--- src/rtl/vga_timing_pkg.sv ---
// rtl/vga_timing_pkg.sv - timing constants and helpers shared by the VGA timing generator
package vga_timing_pkg;

    // 640x480@60, 25 MHz pixel rate
    localparam int VGA640_H_ACTIVE = 640;
    localparam int VGA640_H_FP     = 16;
    localparam int VGA640_H_SYNC   = 96;
    localparam int VGA640_H_BP     = 48;
    localparam int VGA640_V_ACTIVE = 480;
    localparam int VGA640_V_FP     = 10;
    localparam int VGA640_V_SYNC   = 2;
    localparam int VGA640_V_BP     = 33;

    // 800x600@72, 50 MHz pixel rate (50 MHz board)
    localparam int SVGA800_H_ACTIVE = 800;
    localparam int SVGA800_H_FP     = 56;
    localparam int SVGA800_H_SYNC   = 120;
    localparam int SVGA800_H_BP     = 64;
    localparam int SVGA800_V_ACTIVE = 600;
    localparam int SVGA800_V_FP     = 37;
    localparam int SVGA800_V_SYNC   = 6;
    localparam int SVGA800_V_BP     = 23;

    // Total length of one axis: active area plus both porches plus sync
    function automatic int axis_total(input int active, input int fp, input int sync, input int bp);
        return active + fp + sync + bp;
    endfunction

    localparam int VGA640_H_TOTAL  = axis_total(VGA640_H_ACTIVE, VGA640_H_FP, VGA640_H_SYNC, VGA640_H_BP);
    localparam int VGA640_V_TOTAL  = axis_total(VGA640_V_ACTIVE, VGA640_V_FP, VGA640_V_SYNC, VGA640_V_BP);
    localparam int SVGA800_H_TOTAL = axis_total(SVGA800_H_ACTIVE, SVGA800_H_FP, SVGA800_H_SYNC, SVGA800_H_BP);
    localparam int SVGA800_V_TOTAL = axis_total(SVGA800_V_ACTIVE, SVGA800_V_FP, SVGA800_V_SYNC, SVGA800_V_BP);

endpackage

--- src/rtl/vga_axis_counter.sv ---
// rtl/vga_axis_counter.sv - one timing axis: wrapping position counter with registered blank and sync decode
module vga_axis_counter #(
    parameter int TOTAL      = 800,
    parameter int ACTIVE     = 640,
    parameter int SYNC_START = 656,
    parameter int SYNC_LEN   = 96,
    parameter int CW         = 10
) (
    input  logic          clk,
    input  logic          clr,
    input  logic          en,
    output logic [CW-1:0] count,
    output logic          wrap,
    output logic          blank,
    output logic          sync
);

    localparam logic [CW-1:0] LAST = CW'(TOTAL - 1);
    // Decode limits carry one extra bit so a sync window ending exactly at 2^CW still compares correctly
    localparam logic [CW:0] ACT_LIM  = (CW+1)'(ACTIVE);
    localparam logic [CW:0] SYNC_LO  = (CW+1)'(SYNC_START);
    localparam logic [CW:0] SYNC_HI  = (CW+1)'(SYNC_START + SYNC_LEN);

    logic [CW-1:0] nxt;
    logic [CW:0]   nxt_ext;

    // wrap flags that the next enabled edge returns the counter to 0
    assign wrap    = (count == LAST);
    assign nxt     = wrap ? '0 : count + 1'b1;
    assign nxt_ext = {1'b0, nxt};

    // Advance on enable; blank and sync are decoded from the value being loaded so they track count exactly
    always_ff @(posedge clk or posedge clr) begin
        if (clr) begin
            count <= LAST;
            blank <= 1'b1;
            sync  <= 1'b0;
        end else if (en) begin
            count <= nxt;
            blank <= (nxt_ext >= ACT_LIM);
            sync  <= (nxt_ext >= SYNC_LO) && (nxt_ext < SYNC_HI);
        end
    end

endmodule

--- src/rtl/vga_timing_gen.sv ---
// rtl/vga_timing_gen.sv - parametrised VGA timing generator; optional frame counter under VTG_FRAME_CNT_EN
module vga_timing_gen
    import vga_timing_pkg::*;
#(
    parameter int H_ACTIVE = VGA640_H_ACTIVE,
    parameter int H_FP     = VGA640_H_FP,
    parameter int H_SYNC   = VGA640_H_SYNC,
    parameter int H_BP     = VGA640_H_BP,
    parameter int V_ACTIVE = VGA640_V_ACTIVE,
    parameter int V_FP     = VGA640_V_FP,
    parameter int V_SYNC   = VGA640_V_SYNC,
    parameter int V_BP     = VGA640_V_BP,
    parameter int HS_POL   = 0,
    parameter int VS_POL   = 0,
    parameter int CW       = 10
) (
    input  logic          clk,
    input  logic          clr,
    input  logic          pix_ce,
    output logic          hsync,
    output logic          vsync,
    output logic          video_on,
    output logic          hblank,
    output logic          vblank,
    output logic [CW-1:0] pixel_x,
    output logic [CW-1:0] pixel_y,
    output logic          line_start,
`ifdef VTG_FRAME_CNT_EN
    output logic [15:0]   frame_cnt,
`endif
    output logic          frame_start
);

    localparam int H_TOTAL = axis_total(H_ACTIVE, H_FP, H_SYNC, H_BP);
    localparam int V_TOTAL = axis_total(V_ACTIVE, V_FP, V_SYNC, V_BP);
    localparam logic [CW-1:0] H_ACT_C = CW'(H_ACTIVE);
    localparam logic [CW-1:0] V_ACT_C = CW'(V_ACTIVE);

    logic [CW-1:0] h_count, v_count;
    logic          h_wrap, v_wrap, h_blank, v_blank, h_sync, v_sync;
    logic [CW-1:0] h_after, v_after;

    vga_axis_counter #(
        .TOTAL(H_TOTAL), .ACTIVE(H_ACTIVE), .SYNC_START(H_ACTIVE + H_FP), .SYNC_LEN(H_SYNC), .CW(CW)
    ) u_h (
        .clk(clk), .clr(clr), .en(pix_ce),
        .count(h_count), .wrap(h_wrap), .blank(h_blank), .sync(h_sync)
    );

    vga_axis_counter #(
        .TOTAL(V_TOTAL), .ACTIVE(V_ACTIVE), .SYNC_START(V_ACTIVE + V_FP), .SYNC_LEN(V_SYNC), .CW(CW)
    ) u_v (
        .clk(clk), .clr(clr), .en(pix_ce & h_wrap),
        .count(v_count), .wrap(v_wrap), .blank(v_blank), .sync(v_sync)
    );

    // Position the axes will hold after the next ce edge, used to pre-decode the coordinate outputs
    assign h_after = h_wrap ? '0 : h_count + 1'b1;
    assign v_after = h_wrap ? (v_wrap ? '0 : v_count + 1'b1) : v_count;

    // Polarity is a constant, so these stay straight register outputs
    assign hsync  = (HS_POL != 0) ? h_sync : ~h_sync;
    assign vsync  = (VS_POL != 0) ? v_sync : ~v_sync;
    assign hblank = h_blank;
    assign vblank = v_blank;

    // Coordinates and strobes; strobes are rewritten every clk so they last exactly one cycle
    always_ff @(posedge clk or posedge clr) begin
        if (clr) begin
            video_on    <= 1'b0;
            pixel_x     <= '0;
            pixel_y     <= '0;
            line_start  <= 1'b0;
            frame_start <= 1'b0;
`ifdef VTG_FRAME_CNT_EN
            frame_cnt   <= '0;
`endif
        end else begin
            line_start  <= pix_ce & h_wrap;
            frame_start <= pix_ce & h_wrap & v_wrap;
            if (pix_ce) begin
                video_on <= (h_after < H_ACT_C) && (v_after < V_ACT_C);
                pixel_x  <= (h_after < H_ACT_C) ? h_after : '0;
                pixel_y  <= (v_after < V_ACT_C) ? v_after : '0;
`ifdef VTG_FRAME_CNT_EN
                if (h_wrap && v_wrap) begin
                    frame_cnt <= frame_cnt + 16'd1;
                end
`endif
            end
        end
    end

endmodule

--- config.mk ---
export PLATFORM = asap7
export DESIGN_NAME = vga_timing_gen
export DESIGN_NICKNAME = d
export VERILOG_FILES = /design/src/rtl/vga_timing_pkg.sv /design/src/rtl/vga_axis_counter.sv /design/src/rtl/vga_timing_gen.sv
export SDC_FILE = /design/constraint.sdc
export NUM_CORES = 1
export LEC_CHECK = 0
export BUFFER_PORTS_ARGS = -buffer_cell BUFx2_ASAP7_75t_R
export CAP_MARGIN = 0
export CORE_MARGIN = 2
export CORE_UTILIZATION = 55
export CORNER = BC
export CTS_CLUSTER_DIAMETER = 40
export DETAILED_ROUTE_END_ITERATION = 7
export PLACE_DENSITY = 0.79
export SYNTH_ARGS = -nofsm -noshare
export SYNTH_HDL_FRONTEND = slang
export SYNTH_SLANG_ARGS = --single-unit
export TNS_END_PERCENT = 5
--- constraint.sdc ---
# times in ps, capacitances in fF
create_clock -name clk -period 320 [get_ports clk]
set_input_delay 0 -clock clk [delete_from_list [all_inputs] [get_ports clk]]
set_output_delay 0 -clock clk [all_outputs]
set_load 0.5 [all_outputs]
* After elaboration in Yosys (flattened, before gate mapping)
Cells that the tools add are included.
Word-level totals: word-level logic and storage cells 35, input bits 3, flip-flop bits (word level) 47
Cells by class: reduce and logical (&&, ||, !) cells 3, add/subtract/negate cells 2, eq/ne operators 2, bitwise operators 4, $lt $le $gt $ge 8, muxes and demuxes 5
Operators with widths (number):
- $mux W10 | 5
- $add A10 B1 Y10 const B | 2
- $eq A10 B10 Y1 const B | 2
- $ge A10 B10 Y1 const B | 2
- $ge A10 B9 Y1 const B | 2
- $lt A10 B10 Y1 const B | 2
- $lt A10 B9 Y1 const B | 2
- $logic_and A1 B1 Y1 | 3
- $and A1 B1 Y1 | 2
- $not A1 Y1 | 2

* Depth between registers and ports, before layout
Gate-level depths: netlist (run 1).
word-level depth 5, gate-level depth with buffers 9, gate-level depth less buffers 6

* Cells and area by module
Synthesis (run 1) repeated with hierarchy kept, for this count alone.
Second synthesis, totals: cells, all modules 292, area total of the unflattened synthesis 41.859 µm²
Modules (own cells, without submodules):
- vga_timing_gen | area each 19.858 µm², cells each 139, times used 1, sequential area each 8.340 µm²
- vga_axis_counter (u_v) | area each 11.970 µm², cells each 81, times used 1, sequential area each 4.549 µm²
- vga_axis_counter (u_h) | area each 10.031 µm², cells each 72, times used 1, sequential area each 4.549 µm²

* Worst setup path before layout (run 1)
No wires, ideal clock.
kind flip-flop to flip-flop, from register u_h.count[2], to register u_v.sync, required time 305.1 ps, library setup time 14.9 ps, setup slack 79.6 ps, period minus slack after synthesis 240.4 ps, buffers on the path 2, stages on the path, launching flop included 8, arrival 225.4 ps, path through DFFASRHQNx1 -> OR4x2 -> OR5x1 -> BUFx6f -> BUFx6f -> OR4x1 -> NOR2x1 -> AO32x1
Between the ends: longest elaborated chain between the ends 2
RTL lines:
- start, declared | line vga_axis_counter.sv:12 | output logic [CW-1:0] count,
- start signal, assigned | line vga_axis_counter.sv:39 | count <= nxt;
- $eq A10 B10 Y1 | line vga_axis_counter.sv:28 | assign wrap = (count == LAST);
- $and A1 B1 Y1 | line vga_timing_gen.sv:53 | .clk(clk), .clr(clr), .en(pix_ce & h_wrap),
- end signal, assigned | line vga_axis_counter.sv:41 | sync <= (nxt_ext >= SYNC_LO) && (nxt_ext < SYNC_HI);
- end, declared | line vga_axis_counter.sv:15 | output logic sync
Every way passes these cells. A chain may end at the register's enable or synchronous reset.

* Final worst setup path (run 1)
from register u_h.count[3], to register pixel_y[2]
Between the ends: longest elaborated chain between the ends 4
RTL lines:
- $eq A10 B10 Y1 * | line vga_axis_counter.sv:28
- $mux W10 * | line vga_timing_gen.sv:59 | assign v_after = h_wrap ? (v_wrap ? '0 : v_count + 1'b1) : v_count;
- $lt A10 B9 Y1 | line vga_timing_gen.sv:84 | pixel_y <= (v_after < V_ACT_C) ? v_after : '0;
- $mux W10 * | line vga_timing_gen.sv:84
- end signal, assigned | line vga_timing_gen.sv:84
- end, declared | line vga_timing_gen.sv:26 | output logic [CW-1:0] pixel_y,
Mark *: on every way between the ends. The rest lies on a longest branch, timed or not.

==> impl_metrics.yaml, run 1 <==
sta:
  fin_skew_ps: 4.33
  period_needed_ps: 285
  max_clock_freq_mhz: 3510
  setup_slack_ps: 35.0
  period_share_pct: 89.1
  worst_pin_slew_ps: 137
  hold_violations: 0
  finalSetupViolCount: 0
  slew_violations: 0
  slew_headroom_pct: 57.3
  rsz0062_at_grt: "no"
  tns_ps: 0
  hold_slack_ps: 3.60
die:
  dieArea_um2: 151
  initial_utilization_pct: 57.1
  dieWidth_um: 12.3
  coreArea_um2: 66.5
  die_y_um: 12.3
  rows: 30
  ios: 30
logic_synthesis:
  yosysMostFrequentCell: "DFFASRHQNx1"
  synth_async_sr_flop_share_pct: 100
  ys.flop_type: "DFFASRHQNx1"
  syn_area_um2: 38.0
  synth_seq_area_share_pct: 45.9
  synthDistinctLibCells: 33
  synth-seq-cells: 46
  synth_top_area_share_pct: 45.9
  synth_top_cells_by_count: "DFFASRHQNx1, INVx1, BUFx2, OR3x1, AO32x1"
  yosys_warnings: 1
  avgSynthCellArea_um2: 0.145
  netlist_instances: 262
  yosys-top-cells-area: "DFFASRHQNx1, AO32x1, INVx1"
  synth_largest_area_cell: "DFFASRHQNx1"
hold_path:
  hold_path.class: "in -> reg"
  hold_depth: 3
  hold_start: "pix_ce"
  worstHoldEndpoint: "u_h.count[0]"
cells_and_area:
  drive_gt1_share_pct: 30.0
  final_cell_count_no_fill: 393
  fin_nets: 335
  diodes: 0
  fin_area_um2: 43.8
  syn_to_final_growth_pct: 15.3
  post-route-util_pct: 65.8
grt:
  grt.total_usage_pct: 5.85
  grt_max_degree: 40
  overflow: 0
  grt_pass1_vias: 2400
  grt_pass1_wl_mm: 1.16
critical_path:
  cp-start-kind: "register"
  arrival_ps: 313
  rr_startpoint: "u_h.count[3]"
  r2r-end: "pixel_y[2]"
  r2r_cells: 6
  r2r_slack_ps: 35
  critPathMaxFanout: 15
  worstPathRequired_ps: 348
  end_kind: "register"
  crit_type: "reg -> reg"
clocking:
  clock_path_buffers: 2
  post-cts-setup-buffers: 0
  cts_buffers: 5
  cts_tree: "done"
  clock_sinks: 46
  clockRootBuffer: "BUFx2"
  clk_pin_slew_ps: 30
  insertion_delay_ps: 41
  h-tree-depth: 2
route:
  m2_length_um: 254
  drc: 0
  dr_total_vias: 2598
  dr_wl_m3_um: 351
  wl_m4_um: 84
  dr.pass1.iters: 3
  drtIter0Drc: 108
  ant_nets: 0
  viasPerCell: 6.61
  wl_per_cell_um: 1.79
  wirelength_um: 703
power_and_ir_drop:
  power_density_mw_per_mm2: 16500
  leakage_nw: 20.6
  total_power_mw: 0.721
  vdd_drop_max_uv: 4890
status:
  outcome: "finished, final reports clean"
flow_run:
  cap_viol_max_count: 0
placed_design:
  numPortBuffers: 28
  dp.cells: 381
  place.gp.congestion: 0.538
  hpwl_um: 508
  placed_area_um2: 42.6
  dpl_worst_slack_ps: 41.2
[placed cells by master (no fill, tap or decap), drive strengths merged, types with 7 or more instances in the layout]
master and instances:
TIEHI 46, INV 40, XOR2 9, OA21 7, OR2 11, AO32 15
NAND2 7, DFFASRHQN 46, OR3 17, OAI21 14, NOR2 9, OR4 8
BUF 47, AND2 10
[power by group]
part	switching (mW)	internal, mW
logic	0.133	0.156
clock network	0.0674	0.0604
registers	0.0471	0.257
total	0.247	0.474
[kinds of logic after synthesis]
family / share of synthesized area (%)
AO/OA/AOI/OAI: 18.7
XOR/XNOR: 6.34
flip-flops: 45.9
buffers and inverters: 9.29
AND/OR/NAND/NOR: 19.5
other: 0.230
[worst max path at each step]
stage,slack [ps],start,depth (start not counted),endpoint
floorplan,80,u_h.count[2],7,u_v.sync
global placement,45,u_h.count[3],6,pixel_y[2]
detailed placement,41,u_h.count[3],6,pixel_y[2]
CTS,37,u_h.count[3],6,pixel_y[2]
global route,29,u_h.count[3],6,pixel_y[2]
finish,35,u_h.count[3],6,pixel_y[2]
[state kept, by name, indices dropped and copies added (netlist names)]
| name | cells |
|---|---|
| u_v.count | 10 |
| frame_start | 1 |
| u_h.sync | 1 |
| u_v.blank | 1 |
| video_on | 1 |
| line_start | 1 |
| u_v.sync | 1 |
| u_h.count | 10 |
| u_h.blank | 1 |
| pixel_y | 9 |
| pixel_x | 10 |
[cell type report]
cell class,instances,area [µm²]
Fill cell,372,22.7
Tap cell,60,1.75
Multi-Input combinational cell,153,16.9
Timing Repair Buffer,39,3.00
Inverter,40,1.76
Tie cell,47,2.06
Sequential cell,46,17.4
Clock buffer,8,0.846
[layer usage]
metal	track usage, %	part of all wire, %	vias to the layer above
M1	-	-	983
M2	13.4	36	1429
M3	11.7	50	160
M4	2.04	12	26
M5	1.30	2.0	0
M6	0	0	0
M7	0	0	-
[critical path, stage by stage, from the launching register on]
cell,delay [ps]
DFFASRHQNx1,57
OR4x2,43
OR5x1,67
BUFx3,35
OR4x1,35
AOI22x1,12
AO32x1,19
[timing repair]
item | 4_1_cts | 5_1_grt
gates resized for setup | 0 | 0
hold endpoints to repair | 21 | 0
hold buffers | 4 | 0
Power figures use the tool's default switching activity.
==> run 2: changes to the inputs <==
CORE_UTILIZATION = 53   (was 55)
clock period = 240 ps   (was 320 ps; I/O delays follow)
==> run 2 against run 1 <==
Against the previous run:
- register-to-register slack worse by 27 ps
- sequential power up 26%
- hold slack better by 4.2 ps
- die area up 2.5%
- design area up 3.7%
- clock power up 44%
- clock-buffer cell count down 1
- setup slack worse by 27 ps
- cell count up 4.6%
- total power up 40%
- clock skew up 0.44 ps
- largest cell class unchanged
==> impl_metrics.yaml, run 2 (same netlist as run 1, synthesis figures left out) <==
clocking:
  clockRootBuffer: "BUFx2"
  clock_sinks: 46
  cts_buffers: 5
  insertion_delay_ps: 42
  clock_path_buffers: 2
  cts_tree: "done"
  clk_pin_slew_ps: 33
  post-cts-setup-buffers: 0
  h-tree-depth: 2
sta:
  slew_headroom_pct: 63.0
  period_share_pct: 96.6
  period_needed_ps: 232
  rsz0062_at_grt: "no"
  fin_skew_ps: 4.77
  finalSetupViolCount: 0
  tns_ps: 0
  slew_violations: 0
  max_clock_freq_mhz: 4310
  hold_violations: 0
  worst_pin_slew_ps: 118
critical_path:
  crit_type: "reg -> reg"
  slowest_stage: "DFFASRHQNx1"
  worstPathRequired_ps: 267
  arrival_ps: 259
  crit_chain: "OR4x2 -> OR5x1 -> BUFx6f -> OR4x1 -> NOR2x1 -> AO32x1"
  end_kind: "register"
  cp-start-kind: "register"
  slowest_delay_ps: 48
  critPathMaxFanout: 15
route:
  drc: 0
  wl_per_cell_um: 1.77
  wirelength_um: 726
  dr.pass1.iters: 3
  drtIter0Drc: 90
  dr_total_vias: 2708
  wl_m4_um: 98
  dr_wl_m3_um: 369
  ant_nets: 0
  viasPerCell: 6.59
  m2_length_um: 246
die:
  initial_utilization_pct: 56.0
  dieArea_um2: 155
  ios: 30
  rows: 30
  dieWidth_um: 12.5
  coreArea_um2: 67.8
  die_y_um: 12.5
grt:
  grt_pass1_wl_mm: 1.20
  grt_max_degree: 47
  grt.total_usage_pct: 5.85
  overflow: 0
  grt_pass1_vias: 2429
flow_run:
  cap_viol_max_count: 0
power_and_ir_drop:
  vdd_drop_max_uv: 5750
  total_power_mw: 1.01
  leakage_nw: 22.5
  power_density_mw_per_mm2: 22200
cells_and_area:
  fin_nets: 353
  final_cell_mix: "DFFASRHQNx1, TIEHIx1, INVx1"
  syn_to_final_growth_pct: 19.5
  drive_gt1_share_pct: 33.6
  reg_top3: "pixel_x: 10 flops, u_h.count: 10 flops, u_v.count: 10 flops"
  diodes: 0
placed_design:
  place.gp.congestion: 0.547
  hpwl_um: 538
  numPortBuffers: 28
hold_path:
  hold_path.class: "in -> async"
status:
  outcome: "finished, final reports clean"
run 2: area by class of cell:
type	instances	area (µm²)
fillers	378	22.4
flip-flops and latches	46	17.4
multi-input cells	153	16.9
repair buffers	57	4.56
tie cells	47	2.06
inverters	40	1.76
well taps	60	1.75
clock buffers	7	0.831
clock inverters	1	0.0729
run 2: worst paths after layout:
check,slack (ps),from,cells past startpoint,end
setup / recovery,8,u_h.count[0],6,u_v.sync
hold / removal,8,clr,5,pixel_x[3]
setup reg to reg,8,u_h.count[0],6,u_v.sync
hold reg to reg,38,u_h.sync,1,u_h.sync
max in group asynchronous,170,clr,5,u_h.blank
min in group clk,13,pix_ce,4,u_h.count[0]
run 2: worst max-delay path: cells and delay by family, from the launching register on:
| kind | cells | cell delay [ps] |
|---|---|---|
| flip-flops | 1 | 48 |
| AND/OR/NAND/NOR | 4 | 125 |
| AO/OA/AOI/OAI | 1 | 18 |
| buffers and inverters | 1 | 22 |
run 2: through the flow:
step	util, %	setup WS [ps]	hold slack [ps]	cell area (µm²)	std cells
2_1_floorplan	-	-0.192	36.1	39.9	307
3_3_place_gp	65.1	20.1	29.3	44.1	398
3_5_place_dp	65.1	19.3	29.8	44.1	398
4_1_cts	66.7	11.3	0.0555	45.2	409
5_1_grt	66.9	2.85	11.6	45.4	411
6_report	66.9	8.24	7.81	45.4	411
run 2: what timing repair did:
| action | in CTS | in global routing |
|---|---|---|
| gates resized for setup | 0 | 0 |
| endpoints found under the setup margin | 0 | 0 |
| hold buffers | 3 | 2 |
| hold endpoints to repair | 40 | 3 |
run 2: per-layer routing:
layer  GRT usage (%)  up-vias  share of wire, %
M7                 0        -                 0
M5              1.04        0               1.5
M1                 -     1019                 -
M2              13.2     1467                34
M6                 0        0                 0
M4              2.16       21                13
M3              12.0      201                51
run 2: report_power, final:
part	switching, mW	internal [mW]
combinational	0.210	0.233
clock	0.0961	0.0876
sequential	0.0392	0.342
total	0.345	0.663
==> run 3: changes to the inputs <==
CORE_UTILIZATION = 54   (was 53)
PLACE_DENSITY = 0.8   (was 0.79)
SYNTH_HIERARCHICAL = 1   (was unset)
SYNTH_MINIMUM_KEEP_SIZE = 0   (was unset)
==> run 3 against run 2 <==
Against the previous run:
- the run now ends with setup timing unresolved
- fmax is 5.4% lower
- cell count is 15% higher
- area after synthesis is 10% higher
- design area is 14% higher
- flip-flop and latch count stayed put
- setup slack worse by 13 ps
- via count is 15% higher
- global-route usage is 0.11 points higher
- synthesized cell count is 11% higher
- critical path type unchanged
==> impl_metrics.yaml, run 3 <==
grt:
  grt_most_used_layer: "M2"
  grt.total_usage_pct: 5.96
  grt.m2_usage_pct: 13.9
  overflow: 0
  grt_max_degree: 23
  grt_pass1_vias: 2799
  use_m3_pct: 12.0
  m4_usage_pct: 1.55
  grt_pass1_wl_mm: 1.34
sta:
  max_clock_freq_mhz: 4080
  setup_slack_ps: -4.95
  worst_pin_slew_ps: 131
  slew_violations: 0
  period_share_pct: 102
  finalSetupViolCount: 16
  period_needed_ps: 245
  hold_violations: 0
  fin_skew_ps: 4.33
  tns_ps: -54.9
  slew_headroom_pct: 59.1
  rsz0062_at_grt: "yes"
route:
  wl_per_cell_um: 1.67
  viasPerCell: 6.58
  wirelength_um: 790
  drc: 0
  dr_total_vias: 3110
  dr.pass1.iters: 6
  ant_nets: 0
  drtIter0Drc: 81
logic_synthesis:
  synthSimpleGateAreaFrac_pct: 20.1
  yosys-top-cells-area: "DFFASRHQNx1, INVx1, XNOR2x2"
  synth_top_cells_by_count: "INVx1, DFFASRHQNx1, AO32x1"
  synth_xor_area_share_pct: 11.2
  syn_area_um2: 41.9
  netlist_instances: 292
  synth_async_sr_flop_share_pct: 100
  synth_fa_ha_area_share_pct: 0
  synth_top_area_share_pct: 41.7
  yosys_warnings: 34
  synthDistinctLibCells: 41
  synth-compound-area-share_pct: 17.0
  synth-seq-cells: 46
  avgSynthCellArea_um2: 0.143
  synth_comb_area_leader: "simple AND/OR/NAND/NOR gates"
  synth_seq_area_share_pct: 41.7
  synth_largest_area_cell: "DFFASRHQNx1"
  yosysMostFrequentCell: "INVx1"
  ys.flop_type: "DFFASRHQNx1"
power_and_ir_drop:
  vdd_drop_max_uv: 6180
  switching_share_pct: 36.1
  pwr-share-clk_pct: 16.9
  comb_power_share_pct: 50.1
  switching_power_mw: 0.375
  power_density_mw_per_mm2: 20000
  leakage_nw: 29.2
  seqPwrFrac_pct: 33.1
  power.internal_mw: 0.663
  total_power_mw: 1.04
critical_path:
  rr_startpoint: "u_h/count[3]"
  crit_chain: "OR5x1 -> OR5x1 -> INVx1 -> AND5x2 -> AND5x1 -> AOI21x1 -> AO32x1"
  arrival_ps: 284
  worstPathRequired_ps: 279
  critPathMaxFanout: 7
  cp-startpoint: "u_h/count[3]"
  crit_type: "reg -> reg"
  crit_family: "simple AND/OR/NAND/NOR gates"
  path_buf_inv: 1
  end_kind: "register"
  cp-start-kind: "register"
  worst_path_most_repeated_cell: "OR5x1"
  slowest_stage: "DFFASRHQNx1"
  slowest_delay_ps: 47
die:
  dieArea_um2: 164
  coreArea_um2: 75.6
  dieWidth_um: 12.8
  die_y_um: 12.8
  ios: 30
  rows: 32
  initial_utilization_pct: 55.4
cells_and_area:
  n_fill_cell: 354
  reg_top3: "pixel_x: 10 flops, u_h/count: 10 flops, u_v/count: 10 flops"
  syn_to_final_growth_pct: 24.1
  final_common_cell: "INVx1"
  multi_input_area_um2: 20.7
  post-route-util_pct: 68.7
  final_cell_mix: "INVx1, DFFASRHQNx1, TIEHIx1"
  fin_area_um2: 51.9
  drive_gt1_share_pct: 36.7
  seq_area_um2: 17.4
  fin_nets: 411
  final_cell_count_no_fill: 473
  diodes: 0
placed_design:
  hpwl_um: 593
  dp.cells: 451
  placed_area_um2: 49.6
  numPortBuffers: 28
  place.gp.congestion: 0.561
clocking:
  insertion_delay_ps: 42
  clock_path_buffers: 2
  cts_tree: "done"
  clock_sinks: 46
  cts_buffers: 5
  clk_pin_slew_ps: 33
  clockRootBuffer: "BUFx2"
  h-tree-depth: 2
status:
  violations: "setup timing"
  outcome: "complete, but fails checks"
flow_run:
  cap_viol_max_count: 0
hold_path:
  hold_path.class: "in -> async"
run 3: cell count changes after synthesis, moves of 9 or more:
cell and change:
AND3x1 +9, BUFx2 -13, INVx1 +22, NAND2x1 +9, OR3x1 -13, XNOR2x2 +10
run 3: area by class of cell:
type / count / share of cell area (%)
clock inverter: 1 / 0.168
inverter: 61 / 5.16
clock buffer: 7 / 1.49
multi-input combinational: 170 / 39.8
tie: 47 / 3.96
sequential: 46 / 33.6
timing repair buffer: 77 / 12.3
tap: 64 / 3.59
run 3: power by group through the flow:
stage,sequential [mW],combinational (mW),clock [mW]
floorplan,0.367,0.354,0
global placement,0.351,0.484,0
detailed placement,0.352,0.489,0
CTS,0.343,0.506,0.176
global route,0.346,0.543,0.183
finish,0.343,0.520,0.175
run 3: through the flow:
step,setup WS (ps),hold WS [ps]
after CTS,-6.26,3.43
final,-4.95,5.09
after detailed placement,-16.2,25.3
after floorplan,-45.7,-1.21
after global routing,-10.2,4.22
after global placement,-10.2,24.1
run 3: cell families after synthesis:
group	count (synthesis)
and+or+nand+nor	81
other	4
DFF	46
AOI/OAI and AO/OA	58
xor gates and xnor gates	29
buffers and inverters	74
run 3: path summary, 6_finish.rpt:
check                               endpoint  slack (ps)  depth (start not counted)
worst max-delay path              pixel_y[1]          -5                          7
worst min-delay path               u_v/blank           5                          5
worst max register to register    pixel_y[1]          -5                          7
worst min register to register    pixel_x[3]          46                          2
max in group asynchronous          u_h/blank         180                          5
min in group clk                u_h/count[8]           9                          5
run 3: routing by layer:
metal  routed length [µm]  share of wire [%]  vias to the layer above
M3                    395                 50                      220
M7                      0                  0                        -
M2                    280                 35                     1689
M1                      -                  -                     1181
M6                      0                  0                        0
M5                     18                2.3                        0
M4                     96                 12                       20
run 3: worst register-to-register path, stage by stage, from the launching register on:
cell and delay (ps):
DFFASRHQNx1 47, OR5x1 37, OR5x1 32, INVx1 12
AND5x2 34, AND5x1 39, AOI21x1 16, AO32x1 26
run 3: what timing repair did:
action                                  in CTS  in global routing
pin swaps                                   11                 12
endpoints found under the hold margin       50                  0
cloned                                       2                  0
setup buffers                                2                  3
endpoints found under the setup margin      25                 24
resized for setup                            2                  2
hold buffers                                 7                  0
